--- src/rtl/arbiter_rr_sdp.sv ---
// arbiter_rr_sdp: round-robin arbiter sharing one variable-latency single-port memory among NUM_PORTS requesters.
// Optional feature: define ARBITER_TIMEOUT_EN to abort a transaction with an err pulse after TIMEOUT busy cycles.
module arbiter_rr_sdp #(
    parameter int WIDTH     = 32,
    parameter int SIZE      = 16,
    parameter int IDX_SIZE  = 4,
    parameter int NUM_PORTS = 4,
    parameter int TIMEOUT   = 64
) (
    input  logic                          clk,
    input  logic                          reset,
    input  logic [NUM_PORTS*IDX_SIZE-1:0] addr,
    input  logic [NUM_PORTS*WIDTH-1:0]    in,
    input  logic [NUM_PORTS-1:0]          read_en,
    input  logic [NUM_PORTS-1:0]          write_en,
    output logic [NUM_PORTS*WIDTH-1:0]    out,
    output logic [NUM_PORTS-1:0]          read_done,
    output logic [NUM_PORTS-1:0]          write_done,
    output logic [NUM_PORTS-1:0]          err,
    output logic [IDX_SIZE-1:0]           mem_addr,
    output logic [WIDTH-1:0]              mem_in,
    output logic                          mem_read_en,
    output logic                          mem_write_en,
    input  logic [WIDTH-1:0]              mem_out,
    input  logic                          mem_read_done,
    input  logic                          mem_write_done
);
    localparam int PW = (NUM_PORTS > 1) ? $clog2(NUM_PORTS) : 1;

    typedef enum logic [1:0] {IDLE, BUSY, DONE} state_t;

    state_t               state, state_n;
    logic [NUM_PORTS-1:0] req;
    logic [PW-1:0]        ptr, sel;
    logic                 found, op, match, tmo, busy;
    logic [IDX_SIZE-1:0]  a_q;
    logic [WIDTH-1:0]     d_q;

    assign req   = read_en | write_en;
    assign found = |req;
    assign busy  = state == BUSY;
    assign match = op ? mem_write_done : mem_read_done;

    assign mem_addr     = busy ? a_q : '0;
    assign mem_in       = busy ? d_q : '0;
    assign mem_write_en = busy && op;
    assign mem_read_en  = busy && !op;

    // Nearest requester after ptr wins: scan farthest-first so the closest overwrites.
    always_comb begin
        sel = '0;
        for (int k = NUM_PORTS; k >= 1; k--)
            if (req[(int'(ptr) + k) % NUM_PORTS]) sel = PW'((int'(ptr) + k) % NUM_PORTS);
    end

    // Next state: grant from IDLE, leave BUSY on matching done or abort, DONE lasts one cycle.
    always_comb begin
        state_n = state == IDLE ? (found ? BUSY : IDLE) : busy ? ((match || tmo) ? DONE : BUSY) : IDLE;
    end

    // State register.
    always_ff @(posedge clk or negedge reset) begin
        if (!reset) state <= IDLE;
        else        state <= state_n;
    end

    // Grant capture, read-data hold registers and one-cycle done pulses; ptr doubles as the granted port.
    always_ff @(posedge clk or negedge reset) begin
        if (!reset) begin
            ptr        <= PW'(NUM_PORTS - 1);
            op         <= 1'b0;
            a_q        <= '0;
            d_q        <= '0;
            out        <= '0;
            read_done  <= '0;
            write_done <= '0;
        end else begin
            read_done  <= '0;
            write_done <= '0;
            if (state == IDLE && found) begin
                ptr <= sel;
                op  <= write_en[sel];
                a_q <= addr[int'(sel)*IDX_SIZE +: IDX_SIZE];
                d_q <= in[int'(sel)*WIDTH +: WIDTH];
            end
            if (busy && match) begin
                if (op) write_done[ptr] <= 1'b1;
                else begin
                    read_done[ptr]                <= 1'b1;
                    out[int'(ptr)*WIDTH +: WIDTH] <= mem_out;
                end
            end
        end
    end

`ifdef ARBITER_TIMEOUT_EN
    localparam int CW = $clog2(TIMEOUT + 1);

    logic [CW-1:0] cnt;

    assign tmo = busy && !match && cnt == CW'(TIMEOUT - 1);

    // Busy-cycle counter, held at zero while idle so it starts clean on every grant.
    always_ff @(posedge clk or negedge reset) begin
        if (!reset) begin
            cnt <= '0;
            err <= '0;
        end else begin
            err <= '0;
            cnt <= state == IDLE ? '0 : cnt + 1'b1;
            if (tmo) err[ptr] <= 1'b1;
        end
    end
`else
    assign tmo = 1'b0;
    assign err = '0;
`endif
endmodule

--- config.mk ---
export PLATFORM = asap7
export DESIGN_NAME = arbiter_rr_sdp
export DESIGN_NICKNAME = d
export VERILOG_FILES = /design/src/rtl/arbiter_rr_sdp.sv
export SDC_FILE = /design/constraint.sdc
export NUM_CORES = 1
export LEC_CHECK = 0
export BUFFER_PORTS_ARGS = -buffer_cell BUFx2_ASAP7_75t_R
export CORE_UTILIZATION = 53
export CORNER = TC
export CTS_BUF_LIST = BUFx4_ASAP7_75t_R
export DETAILED_ROUTE_END_ITERATION = 10
export GPL_TIMING_DRIVEN = 0
export PLACE_DENSITY = 0.82
export SETUP_SLACK_MARGIN = 30.0
export SYNTH_ARGS = -nofsm -noshare
export SYNTH_HDL_FRONTEND = slang
export SYNTH_SLANG_ARGS = --single-unit
--- constraint.sdc ---
# times in ps, capacitances in fF
create_clock -name clk -period 390 [get_ports clk]
set_clock_uncertainty 10 [all_clocks]
set_input_delay 58.5 -clock clk [delete_from_list [all_inputs] [get_ports clk]]
set_output_delay 58.5 -clock clk [all_outputs]
set_load 5 [all_outputs]
After elaboration in Yosys (flattened, before gate mapping)

Cells that the tools add are included.

Memory bits (read-only): 0
Memories: 0
Bits in writable memories: 0
Logic and storage cells: 76
Output and inout port bits: 178
Latch bits: 0
Flip-flop bits (word level): 177
Input bits: 188

Eq/ne operators: 1
Reductions and logical operators: 13
Div/mod/pow operators: 0
Bitwise operators: 6
Order comparisons: 7
Muxes and demuxes: 32
$mul: 0
Add/subtract/negate cells: 5
Shift operators: 4

Operators by type and width:

| operator                                                                            | number |
|---|---|
| 128-bit bitwise mux                                                                 | 1 |
| 32-bit by 33-bit variable shift with 128-bit output, first input constant           | 1 |
| 128-bit by 8-bit indexed part select with 32-bit output                             | 1 |
| 32-bit by 33-bit indexed part select with 128-bit output                            | 1 |
| 7-bit negator with 33-bit output                                                    | 1 |
| 32-bit two-way mux                                                                  | 1 |
| 4-bit two-way mux                                                                   | 5 |
| 3-bit by 4-bit < comparator with 1-bit output, second input constant                | 4 |
| 16-bit by 5-bit indexed part select with 4-bit output                               | 1 |
| 2-bit two-way mux                                                                   | 7 |
| 1-bit two-way mux                                                                   | 12 |
| 1-bit binary-select mux with 2-bit select                                           | 5 |
| 2-bit OR reduction                                                                  | 4 |
| 2-bit by 3-bit < comparator with 1-bit output, second input constant                | 2 |
| 1-bit logical AND                                                                   | 5 |
| 2-bit by 1-bit adder with 2-bit output, second input constant                       | 2 |
| 2-bit adder, second input constant                                                  | 2 |
| 1-bit AND, first input constant                                                     | 4 |
| 4-bit OR                                                                            | 1 |
| 4-bit OR reduction                                                                  | 1 |
| 1-bit demux with 2-bit select                                                       | 1 |
| 2-bit by 1-bit == test with 1-bit output, second input constant                     | 1 |
| 2-bit by 1-bit greater-or-equal comparator with 1-bit output, second input constant | 1 |
| 2-bit logical NOT                                                                   | 1 |
| 3 further kinds                                                                     | 3 |

Depth between registers and ports, before layout

Gate-level depths: netlist of the first run.

Depth in word-level cells: 12
Depth in mapped cells: 10
Gate-level depth less buffers: 7

Least setup slack after synthesis of the first run

OpenSTA, ideal clock, no wires.

Path type: flip-flop to flip-flop
From: register ptr[0]
To: register d_q[21]
Path slack: 38.4 ps
Arrival time: 320.3 ps
Cell stages (with the launch flop): 11
Cell sequence: DFFASRHQNx1 -> BUFx6f -> OR5x1 -> OA21x2 -> NAND3x2 -> OA211x2 -> BUFx6f -> BUFx2 -> OA21x2 -> AO21x1 -> AO221x1

Word-level cells in the longest chain between the ends: 9
Elaborated cells on any way between the ends: 21
Those cells by class: add/sub (4); shift (1); mux (16)

RTL lines:

| what                                                        | RTL line | source |
|---|---|---|
| start: declaration                                          | 34       | `logic [PW-1:0] ptr, sel;` |
| start signal: assignment                                    | 70       | `ptr <= PW'(NUM_PORTS - 1);` |
| start signal: assignment                                    | 81       | `ptr <= sel;` |
| 2-bit by 1-bit adder with 2-bit output                      | 53       | `if (req[(int'(ptr) + k) % NUM_PORTS]) sel = PW'((int'(ptr) + k) % NUM_PORTS);` |
| 1-bit binary-select mux with 2-bit select                   | 53       |  |
| 1-bit two-way mux (not written as such) (2 in a row)        | 53       |  |
| 2-bit two-way mux (3 in a row)                              | 53       |  |
| 2-bit two-way mux (*)                                       | 53       |  |
| 128-bit by 8-bit indexed part select with 32-bit output (*) | 84       | `d_q <= in[int'(sel)*WIDTH +: WIDTH];` |
| end signal: assignment                                      | 84       |  |
| end: declaration                                            | 37       | `logic [WIDTH-1:0] d_q;` |

Every way passes the cells marked *; elsewhere a longest branch is shown, timed or not. The select of a mux whose other input is x is not followed.
A chain may end at the register's enable or synchronous reset.

Worst setup path in the final report of the first run

From: register ptr[0]
To: register d_q[7]

The elaborated chain is that of the path after synthesis.

==> results.tsv, run 1 <==
metric	value	unit
ys_seq_elements	177	
critPathLaunchType	flip-flop	
initial_core_util	53.89	%
synth_top_cell_area_share	50.43	%
layout.nets	1777	
multi_input_comb_area	52.43	µm²
tightest_slew	122.0	ps
status	finished, final reports clean	
clkTransAtPathRegs	35	ps
first_pass_iters	4	
clk_latency	80	ps
peakVddDrop	0.008237	V
final_cell_mix	BUFx2, DFFASRHQNx1, TIEHIx1	
setup_viol	0	
ff_latch_area	67.10	µm²
place_inst	1606	
clock_sinks	177	
synthAdderAreaFrac	0	%
synth_cells	948	
clockBufferDepth	2	
ys_types	29	
crit_path_frequent_cell	BUFx6f	
dp_hpwl	2830	µm
worstPathArrival	437	ps
post-route-min-period	373.1	ps
r2r_start	ptr[0]	
relSlewSlack	61.87	%
grt.total_usage	13.76	%
design_area	183.4	µm²
synth-compound-area-share	23.19	%
totalPowerFinal	0.003681	W
p_leak	120.9	nW
routabilityCongestion	0.5763	
cts-root-buf	BUFx4	
crit_end	d_q[7]	
drive_gt1_share	39.51	%
dp_worst_setup_slack	-0.6636	ps
synth-simple-area-share	16.17	%
crit_fanout	10	
top_layer	M6	
htree_levels	4	
slowest_delay	66	ps
netlist_area	133.1	µm²
hold_viol	0	
p_seq_share	30.2	%
io_pins	366	
fin_crit_sh	95.68	%
setup.worst_path.start	ptr[0]	
p_sw_share	46.18	%
viasPerCell	6.776	
ys_warn_count	1	
seq_area_frac_synth	50.43	%
die_area	318.4	µm²
m2_length	1166	µm
slew_viol_final	0	
r2r_end	d_q[7]	
synth_area_leader_cell	DFFASRHQNx1	
p_int	0.001981	W
combPwrFrac	60.4	%
fin_ws	16.86	ps
hp-class	input pin to flip-flop	
postSynthAreaPerCell	0.1404	µm²
crit_slowest_cell	DFFASRHQNx1	
ff2ff_setup_slack	17	ps
stdcell_count	1718	
m4_length	614	µm
drc	0	
cts_made_buffers	17	
powerDensity	20060	mW/mm²
dpl_cell_area	171.5	µm²
wl_m3	1739	µm
vias	11642	
wl_per_cell	2.180	µm
p_switching	0.001700	W
synth_comb_area_leader	compound AO/OA/AOI/OAI gates	
final_antenna_net_count	0	
areaGrowthSynthToFinish	37.86	%
critPathKind	flip-flop to flip-flop	
n_antenna_cell	0	
cts_tree	done	
fillers	1250	
row_count	58	
grt_remaining_overflow	0	
synth_area_leaders	DFFASRHQNx1, AO21x1, NOR2x1, INVx1, BUFx2	
r2r_cells	10	
rsz0062_at_grt	yes	
required	454	ps
grt_start_max_net_pins	69	
crit_chain	BUFx6f, OR5x1, OA21x2, NAND3x2, OA211x2, NOR2x1, BUFx6f, BUFx6f, OA211x2, AO221x1	
drv_cap	0	
grt_pass1_wl	5605	µm
synth-xor-area-share	0	%
core	246.9	µm²
final_common_cell	BUFx2	
clkPwrFrac	9.4	%
wl	3745	µm
grt_pass1_vias	10660	
die_w	17.84	µm
drt_iter0_markers	292	
port_buffers	361	
die_y	17.84	µm
end_kind	flip-flop	
fmax	2680	MHz
[stage by stage]
step,TNS (ps),util (%),hold slack (ps)
2_1_floorplan,0,-,21.83
3_5_place_dp,-0.6636,69.46,57.93
5_1_grt,0,74.29,0.02914
3_3_place_gp,-486.1,69.08,57.69
4_1_cts,0,73.65,0.05956
6_report,0,74.29,4.885
[metal layers]
layer	GRT usage (%)	vias up
M1	-	4205
M2	30.77	5986
M3	26.53	1198
M4	6.185	249
M5	4.858	4
M6	0	0
M7	0	-
[how the worst min path moves through the flow]
stage | from | to | depth (start not counted)
finish | in[81] | d_q[17] | 3
global route | in[24] | d_q[24] | 3
CTS | in[106] | d_q[10] | 4
detailed placement | d_q[8] | d_q[8] | 1
global placement | d_q[4] | d_q[4] | 1
floorplan | reset | ptr[0] | 0
[critical path: cells and delay by family, from the launching register on]
kind                   cells  cell delay (ps)
AO/OA/AOI/OAI              4              128
flip-flops                 1               66
buffers and inverters      3               75
AND/OR/NAND/NOR            3               87
[cell families after synthesis]
group / after synthesis
flops: 177
other cells: 2
buf+inv: 242
compound gates: 288
simple gates: 239
[final cells by class]
type | instances | share of cell area [%]
tap | 116 | 1.844
clock buffer | 17 | 0.9459
clock inverter | 15 | 1.908
inverter | 164 | 3.927
sequential | 177 | 36.58
tie | 181 | 4.316
timing repair buffer | 443 | 18.20
multi-input combinational | 527 | 28.58
buffer | 78 | 3.696
[registers in the layout, indices dropped and copies added, names as in the netlist]
register    cells
read_done       4
write_done      4
op              1
ptr             2
out           128
state           2
d_q            32
a_q             4
[power groups by stage]
stage	Clock, W	Combinational (W)	Sequential (W)
3_5_place_dp	0	0.00214	0.00113
6_report	0.000346	0.00222	0.00111
3_3_place_gp	0	0.00212	0.00112
4_1_cts	0.000347	0.00218	0.00111
2_1_floorplan	0	0.00163	0.00110
5_1_grt	0.000364	0.00230	0.00112
[cell usage after synthesis]
cell type	n
NOR3x2	1
OR4x1	2
INVx1	163
AOI221x1	11
AND3x1	33
AO221x1	27
AOI21x1	2
NOR2x1	147
BUFx6f	7
OAI21x1	12
BUFx2	68
TIEHIx1	1
INVx3	1
OR2x2	2
NAND2x1	4
DFFASRHQNx1	177
NOR2x2	1
OA21x2	40
AND2x2	4
NAND3x2	1
BUFx4f	2
OR3x1	38
AND4x1	4
AO21x1	156
AOI211x1	11
OA211x2	29
BUFx3	1
TIELOx1	1
OR5x1	2
[timing repair]
item	in CTS	in global routing
endpoints found under the hold margin	198	13
gates cloned	0	2
setup endpoints to repair	63	67
gates resized for setup	13	12
pin swaps	1	10
hold buffers	61	8
setup buffers	4	5
Power figures use the tool's default switching activity.
==> inputs of run 2 (changes only) <==
ABC_AREA = 1   (was default)
CORE_UTILIZATION = 54   (was 53)
==> results.tsv, run 2 <==
metric	value	unit	change
synth_common_cells	INVx1, NOR2x1, DFFASRHQNx1		
stdcell_count	2011		+17%
combPwrFrac	68.8	%	+8.4 points
viasPerCell	6.336		-6.5%
hold_viol	0		unchanged
p_int	0.002421	W	+22%
hp-class	input pin to flip-flop		
m2_length	1224	µm	+5.0%
worstPathArrival	422	ps	-15 ps
vias	12742		+9.4%
areaGrowthSynthToFinish	40.34	%	
io_pins	366		unchanged
synth_flop_cell	DFFASRHQNx1		
largest_reg_flops	128		unchanged
final_common_cell	BUFx2		
layout.nets	2066		+16%
grt.total_usage	13.79	%	+0.027 points
wl	4044	µm	+8.0%
slew_viol_final	0		unchanged
r2r_end	d_q[20]		
grt_pass1_wl	6060	µm	+8.1%
fillers	1294		+3.5%
peakVddDrop	0.01119	V	+36%
m4_length	657	µm	+7.0%
synthArstFlopShare	100.0	%	unchanged
clkTransAtPathRegs	33	ps	-2 ps
crit_chain	BUFx3, XNOR2x2, AOI21x1, NOR2x1, NOR2x1, OAI21x1, BUFx3, NAND2x2, BUFx6f, BUFx12f, NOR2x1, OAI21x1		
final_antenna_net_count	0		unchanged
synth_top_cell_area_share	45.84	%	-4.6 points
wl_per_cell	2.011	µm	-7.7%
clkPwrFrac	7.5	%	-1.9 points
n_antenna_cell	0		unchanged
holdPathStages	5		+2
dp_hpwl	2963	µm	+4.7%
grt_pass1_vias	11844		+11%
grt_start_max_net_pins	67		-2.9%
final_cell_mix	BUFx2, INVx1, NOR2x1		
drc	0		unchanged
yosysMostFrequentCell	INVx1		
relSlewSlack	55.60	%	-6.3 points
netlist_area	146.4	µm²	+10%
die_w	18.46	µm	+3.5%
core	265.9	µm²	+7.7%
p_switching	0.002389	W	+41%
p_seq_share	23.7	%	-6.5 points
crit_buf_inv	4		+1
crit_slowest_cell	DFFASRHQNx1		
worstHoldEndpoint	d_q[0]		
ff2ff_setup_slack	19	ps	+2 ps
critPathLaunchType	flip-flop		
place_inst	1806		+12%
fin_ws	19.10	ps	+2.246 ps
routabilityCongestion	0.5805		+0.73%
die_y	18.46	µm	+3.5%
seq_area_frac_synth	45.84	%	-4.6 points
end_kind	flip-flop		
critPathKind	flip-flop to flip-flop		
crit_fanout	6		-4
status	finished, final reports clean		
port_buffers	360		-0.28%
p_sw_share	49.66	%	+3.5 points
r2r_cells	12		+2
row_count	60		+3.4%
clk_latency	79	ps	about the same
ys_warn_count	1		unchanged
htree_levels	4		unchanged
slowest_delay	78	ps	+12 ps
cts_tree	done		
p_leak	140.6	nW	+16%
initial_core_util	55.04	%	+1.2 points
r2r_start	ptr[0]		
synth_area_leaders	DFFASRHQNx1, NOR2x1, AO21x1, AOI21x1, INVx1		
required	441	ps	-13 ps
wl_m3	1913	µm	+10%
drv_cap	0		unchanged
die_area	340.9	µm²	+7.1%
top_regs	out x128, d_q x32		
crit_path_frequent_cell	NOR2x1		
setup_viol	0		unchanged
top_register	out		
fmax	2696	MHz	+0.61%
synth_cells	1145		+21%
first_pass_iters	4		unchanged
drive_gt1_share	36.91	%	-2.6 points
clock_sinks	177		unchanged
clockBufferDepth	2		unchanged
fin_crit_sh	95.10	%	-0.58 points
drt_iter0_markers	285		-2.4%
synth_area_leader_cell	DFFASRHQNx1		
post-route-min-period	370.9	ps	-2.246 ps
tightest_slew	142.1	ps	+20.06 ps
hold_path.startpoint	in[32]		
cts_made_buffers	17		unchanged
grt_remaining_overflow	0		unchanged
powerDensity	23410	mW/mm²	+17%
ys_seq_elements	177		unchanged
rsz0062_at_grt	yes		
postSynthAreaPerCell	0.1278	µm²	-8.9%
dp_worst_setup_slack	14.74	ps	+15.40 ps
ys_types	27		-6.9%
cp_top_family	buffers and inverters		
cts-root-buf	BUFx4		
[run 2: cell types whose count changed after synthesis, sizes merged, moves of 11 or more]
cell    delta
AO221     -27
INV       +84
AOI221    -11
NAND2     +25
AOI211    -11
AOI21     +92
OR2       +23
AND3      +20
OA21      -38
NOR2      +53
AND2      +11
OA211     -29
OAI21     +48
OR3       -37
[run 2: power by group through the flow]
stage               registers [W]  logic [W]  clock network (W)
finish                    0.00114    0.00331           0.000360
global route              0.00115    0.00343           0.000377
CTS                       0.00114    0.00325           0.000362
detailed placement        0.00116    0.00297                  0
global placement          0.00115    0.00294                  0
floorplan                 0.00113    0.00239                  0
[run 2: per-stage QoR]
stage | power [W] | utilization, % | TNS, ps | instance area, µm² | hold slack (ps)
5_1_grt | 0.004959 | 77.25 | 0 | 205.4 | 0.1286
4_1_cts | 0.004745 | 75.93 | 0 | 201.9 | 0.01463
3_3_place_gp | 0.004095 | 69.17 | -558.2 | 184.0 | 59.73
6_report | 0.004810 | 77.25 | 0 | 205.4 | 3.053
3_5_place_dp | 0.004129 | 69.52 | 0 | 184.9 | 59.94
2_1_floorplan | 0.003520 | - | 0 | 154.2 | 21.83
[run 2: how the worst max path moves through the flow]
stage | from | end | cells after the start
floorplan | ptr[0] | d_q[18] | 12
global route | ptr[0] | d_q[20] | 12
detailed placement | ptr[0] | d_q[18] | 12
global placement | reset | ptr[0] | 1
CTS | ptr[0] | d_q[18] | 12
finish | ptr[0] | d_q[20] | 12
[run 2: per-layer routing]
metal  up-vias  part of all wire (%)  GRT usage [%]
M1        4779                     -              -
M6           0                 0.025              0
M4         222                    16          6.114
M7           -                     0              0
M5           2                   6.1          5.383
M2        6536                    30          29.64
M3        1203                    47          27.12
[run 2: tightest hold or removal path: stages]
cell	delay [ps]
BUFx2	15
INVx1	8
AOI21x1	10
AOI21x1	13
NAND2x1	9
[run 2: cell type report]
cell class | instances | area [µm²] | area share [%]
clock inverter | 15 | 3.222 | 1.568
sequential | 177 | 67.10 | 32.66
multi-input combinational | 644 | 62.08 | 30.22
inverter | 248 | 11.07 | 5.387
buffer | 75 | 8.092 | 3.939
tie | 181 | 7.917 | 3.854
tap | 120 | 3.499 | 1.703
clock buffer | 17 | 1.735 | 0.8446
timing repair buffer | 534 | 40.72 | 19.82
[run 2: cells by family (layout without fill, tap and decap cells)]
logic type / after synthesis / after routing / share of synthesized area (%)
AOI/OAI and AO/OA: 307 / 307 / 21.43
and+or+nand+nor: 334 / 335 / 20.58
DFF: 177 / 177 / 45.84
buffers and inverters: 323 / 889 / 11.87
xor gates and xnor gates: 2 / 2 / 0.2191
other: 2 / 181 / 0.05976
[run 2: repair_timing]
item / in CTS / in global routing
gates cloned: 6 / 0
pin swaps: 19 / 16
endpoints found under the hold margin: 207 / 38
setup buffers: 11 / 5
resized for setup: 60 / 13
hold buffers: 114 / 37
setup endpoints to repair: 67 / 67
==> inputs of run 3 (changes only) <==
CELL_PAD_IN_SITES_DETAIL_PLACEMENT = 2   (was default)
CELL_PAD_IN_SITES_GLOBAL_PLACEMENT = 2   (was default)
CORE_UTILIZATION = 33   (was 54)
PLACE_DENSITY = 0.81   (was 0.82)
==> results.tsv, run 3 (synthesis gave the netlist of run 2 again) <==
metric	value	unit	change
areaGrowthSynthToFinish	44.14	%	
grt_remaining_overflow	0		unchanged
worstPathArrival	432	ps	+10 ps
r2r_end	d_q[15]		
clkTransAtPathRegs	32	ps	-2 ps
layout.nets	2120		+2.6%
ff2ff_setup_slack	9	ps	-10 ps
final_antenna_net_count	0		unchanged
end_kind	flip-flop		
n_antenna_cell	0		unchanged
drc	0		unchanged
slowest_delay	80	ps	about the same
final_common_cell	BUFx2		
wl_per_cell	2.824	µm	+40%
dp_worst_setup_slack	2.258	ps	-12.48 ps
final_cell_mix	BUFx2, INVx1, NOR2x1		
die_w	23.06	µm	+25%
first_pass_iters	4		unchanged
grt.total_usage	12.37	%	-1.4 points
die_y	23.06	µm	+25%
clock_sinks	177		unchanged
relSlewSlack	62.16	%	+6.6 points
io_pins	366		unchanged
tightest_slew	121.1	ps	-20.99 ps
die_area	531.8	µm²	+56%
critPathLaunchType	flip-flop		
r2r_cells	12		unchanged
initial_core_util	33.52	%	-22 points
fin_ws	9.429	ps	-9.672 ps
fmax	2628	MHz	-2.5%
crit_fanout	7		+1
wl	5925	µm	+47%
worstHoldEndpoint	d_q[1]		
slew_viol_final	0		unchanged
setup_viol	0		unchanged
hp-class	input pin to flip-flop		
critPathKind	flip-flop to flip-flop		
cts_tree	done		
hold_viol	0		unchanged
port_buffers	360		unchanged
grt_pass1_wl	8117	µm	+34%
dp_hpwl	3717	µm	+25%
grt_start_max_net_pins	62		-7.5%
whs	4.846	ps	+1.794 ps
cts-root-buf	BUFx4		
crit_slowest_cell	DFFASRHQNx1		
top_register	out		
drt_iter0_markers	267		-6.3%
peakVddDrop	0.007339	V	-34%
core	436.7	µm²	+64%
rsz0062_at_grt	yes		
status	finished, final reports clean		
vias	13686		+7.4%
required	442	ps	about the same
cts_made_buffers	17		unchanged
ff_latch_area	67.10	µm²	unchanged
drv_cap	0		unchanged
routabilityCongestion	0.5523		-4.9%
top_regs	out x128, d_q x32		
row_count	77		+28%
largest_reg_flops	128		unchanged
fillers	3106		+140%
multi_input_comb_area	62.64	µm²	+0.89%
clockBufferDepth	2		unchanged
drive_gt1_share	39.09	%	+2.2 points
clk_latency	82	ps	+3 ps
crit_chain	BUFx6f, OAI21x1, INVx2, OAI21x1, NAND2x2, AOI21x1, NAND2x2, NAND2x2, BUFx6f, BUFx12f, NOR2x2, OAI21x1		
viasPerCell	6.523		+3.0%
htree_levels	4		unchanged
r2r_start	ptr[0]		
post-route-min-period	380.6	ps	+9.672 ps
powerDensity	23970	mW/mm²	+2.4%
fin_crit_sh	97.58	%	+2.5 points
grt_pass1_vias	13601		+15%
hold_path.startpoint	in[97]		
p_leak	146.6	nW	+4.2%
holdPathStages	4		-1
==> run 3: cell count changes in the layout (fill, tap and decap cells not counted), sizes merged <==
cell | before | now
BUF | 626 | 682
CKINVDC | 6 | 2
INV | 257 | 258
==> run 3: cell type report <==
cell class | instances | share of cell area, %
Sequential cell | 177 | 31.80
Multi-Input combinational cell | 644 | 29.68
Timing Repair Buffer | 588 | 21.66
Inverter | 248 | 5.245
Buffer | 75 | 4.118
Tie cell | 181 | 3.752
Tap cell | 154 | 2.128
Clock buffer | 19 | 0.9190
Clock inverter | 12 | 0.6979
==> run 3: critical path, delay by kind of cell (launching register included) <==
kind / cells / cell delay, ps
buffers and inverters: 4 / 101
DFF: 1 / 80
and+or+nand+nor: 4 / 86
AOI/OAI and AO/OA: 4 / 75
==> run 3: repair_timing <==
action                     4_1_cts  5_1_grt
setup buffers                   13        1
setup endpoints to repair       68      107
hold buffers                   167       34
hold endpoints to repair       186       70
pin swaps                       19       22
gates resized for setup         77       38
cloned                           9        2
==> run 3: worst max path at each step <==
stage / slack, ps / from / depth (start not counted) / to
after global routing: -0.3 / ptr[0] / 12 / d_q[15]
after detailed placement: 2 / ptr[0] / 12 / d_q[18]
final: 9 / ptr[0] / 12 / d_q[15]
after floorplan: 44 / ptr[0] / 12 / d_q[18]
after global placement: -152 / reset / 1 / ptr[0]
after CTS: 23 / ptr[0] / 12 / d_q[22]
==> run 3: routing by layer <==
metal / vias up / GRT usage, % / wire length [µm]
M1: 4886 / - / -
M3: 958 / 26.67 / 3100
M5: 4 / 3.616 / 247
M6: 2 / 0 / 0
M2: 7602 / 25.52 / 2028
M4: 234 / 4.339 / 546
M7: - / 0 / 2
==> run 3: per-stage QoR <==
stage               setup TNS, ps  util, %  cell area (µm²)  power [W]  instances
floorplan                       0        -            154.2   0.003520       1324
global placement            -1461    42.35            184.9   0.004161       1838
detailed placement              0    42.66            186.3   0.004202       1841
CTS                             0    47.39            207.0   0.004870       2061
global route              -0.2918    48.32            211.0   0.005216       2098
finish                          0    48.32            211.0   0.005057       2098
==> run 3: power breakdown <==
part           switching, W  internal (W)
clock              0.000204      0.000103
combinational       0.00213       0.00146
sequential         0.000209      0.000946
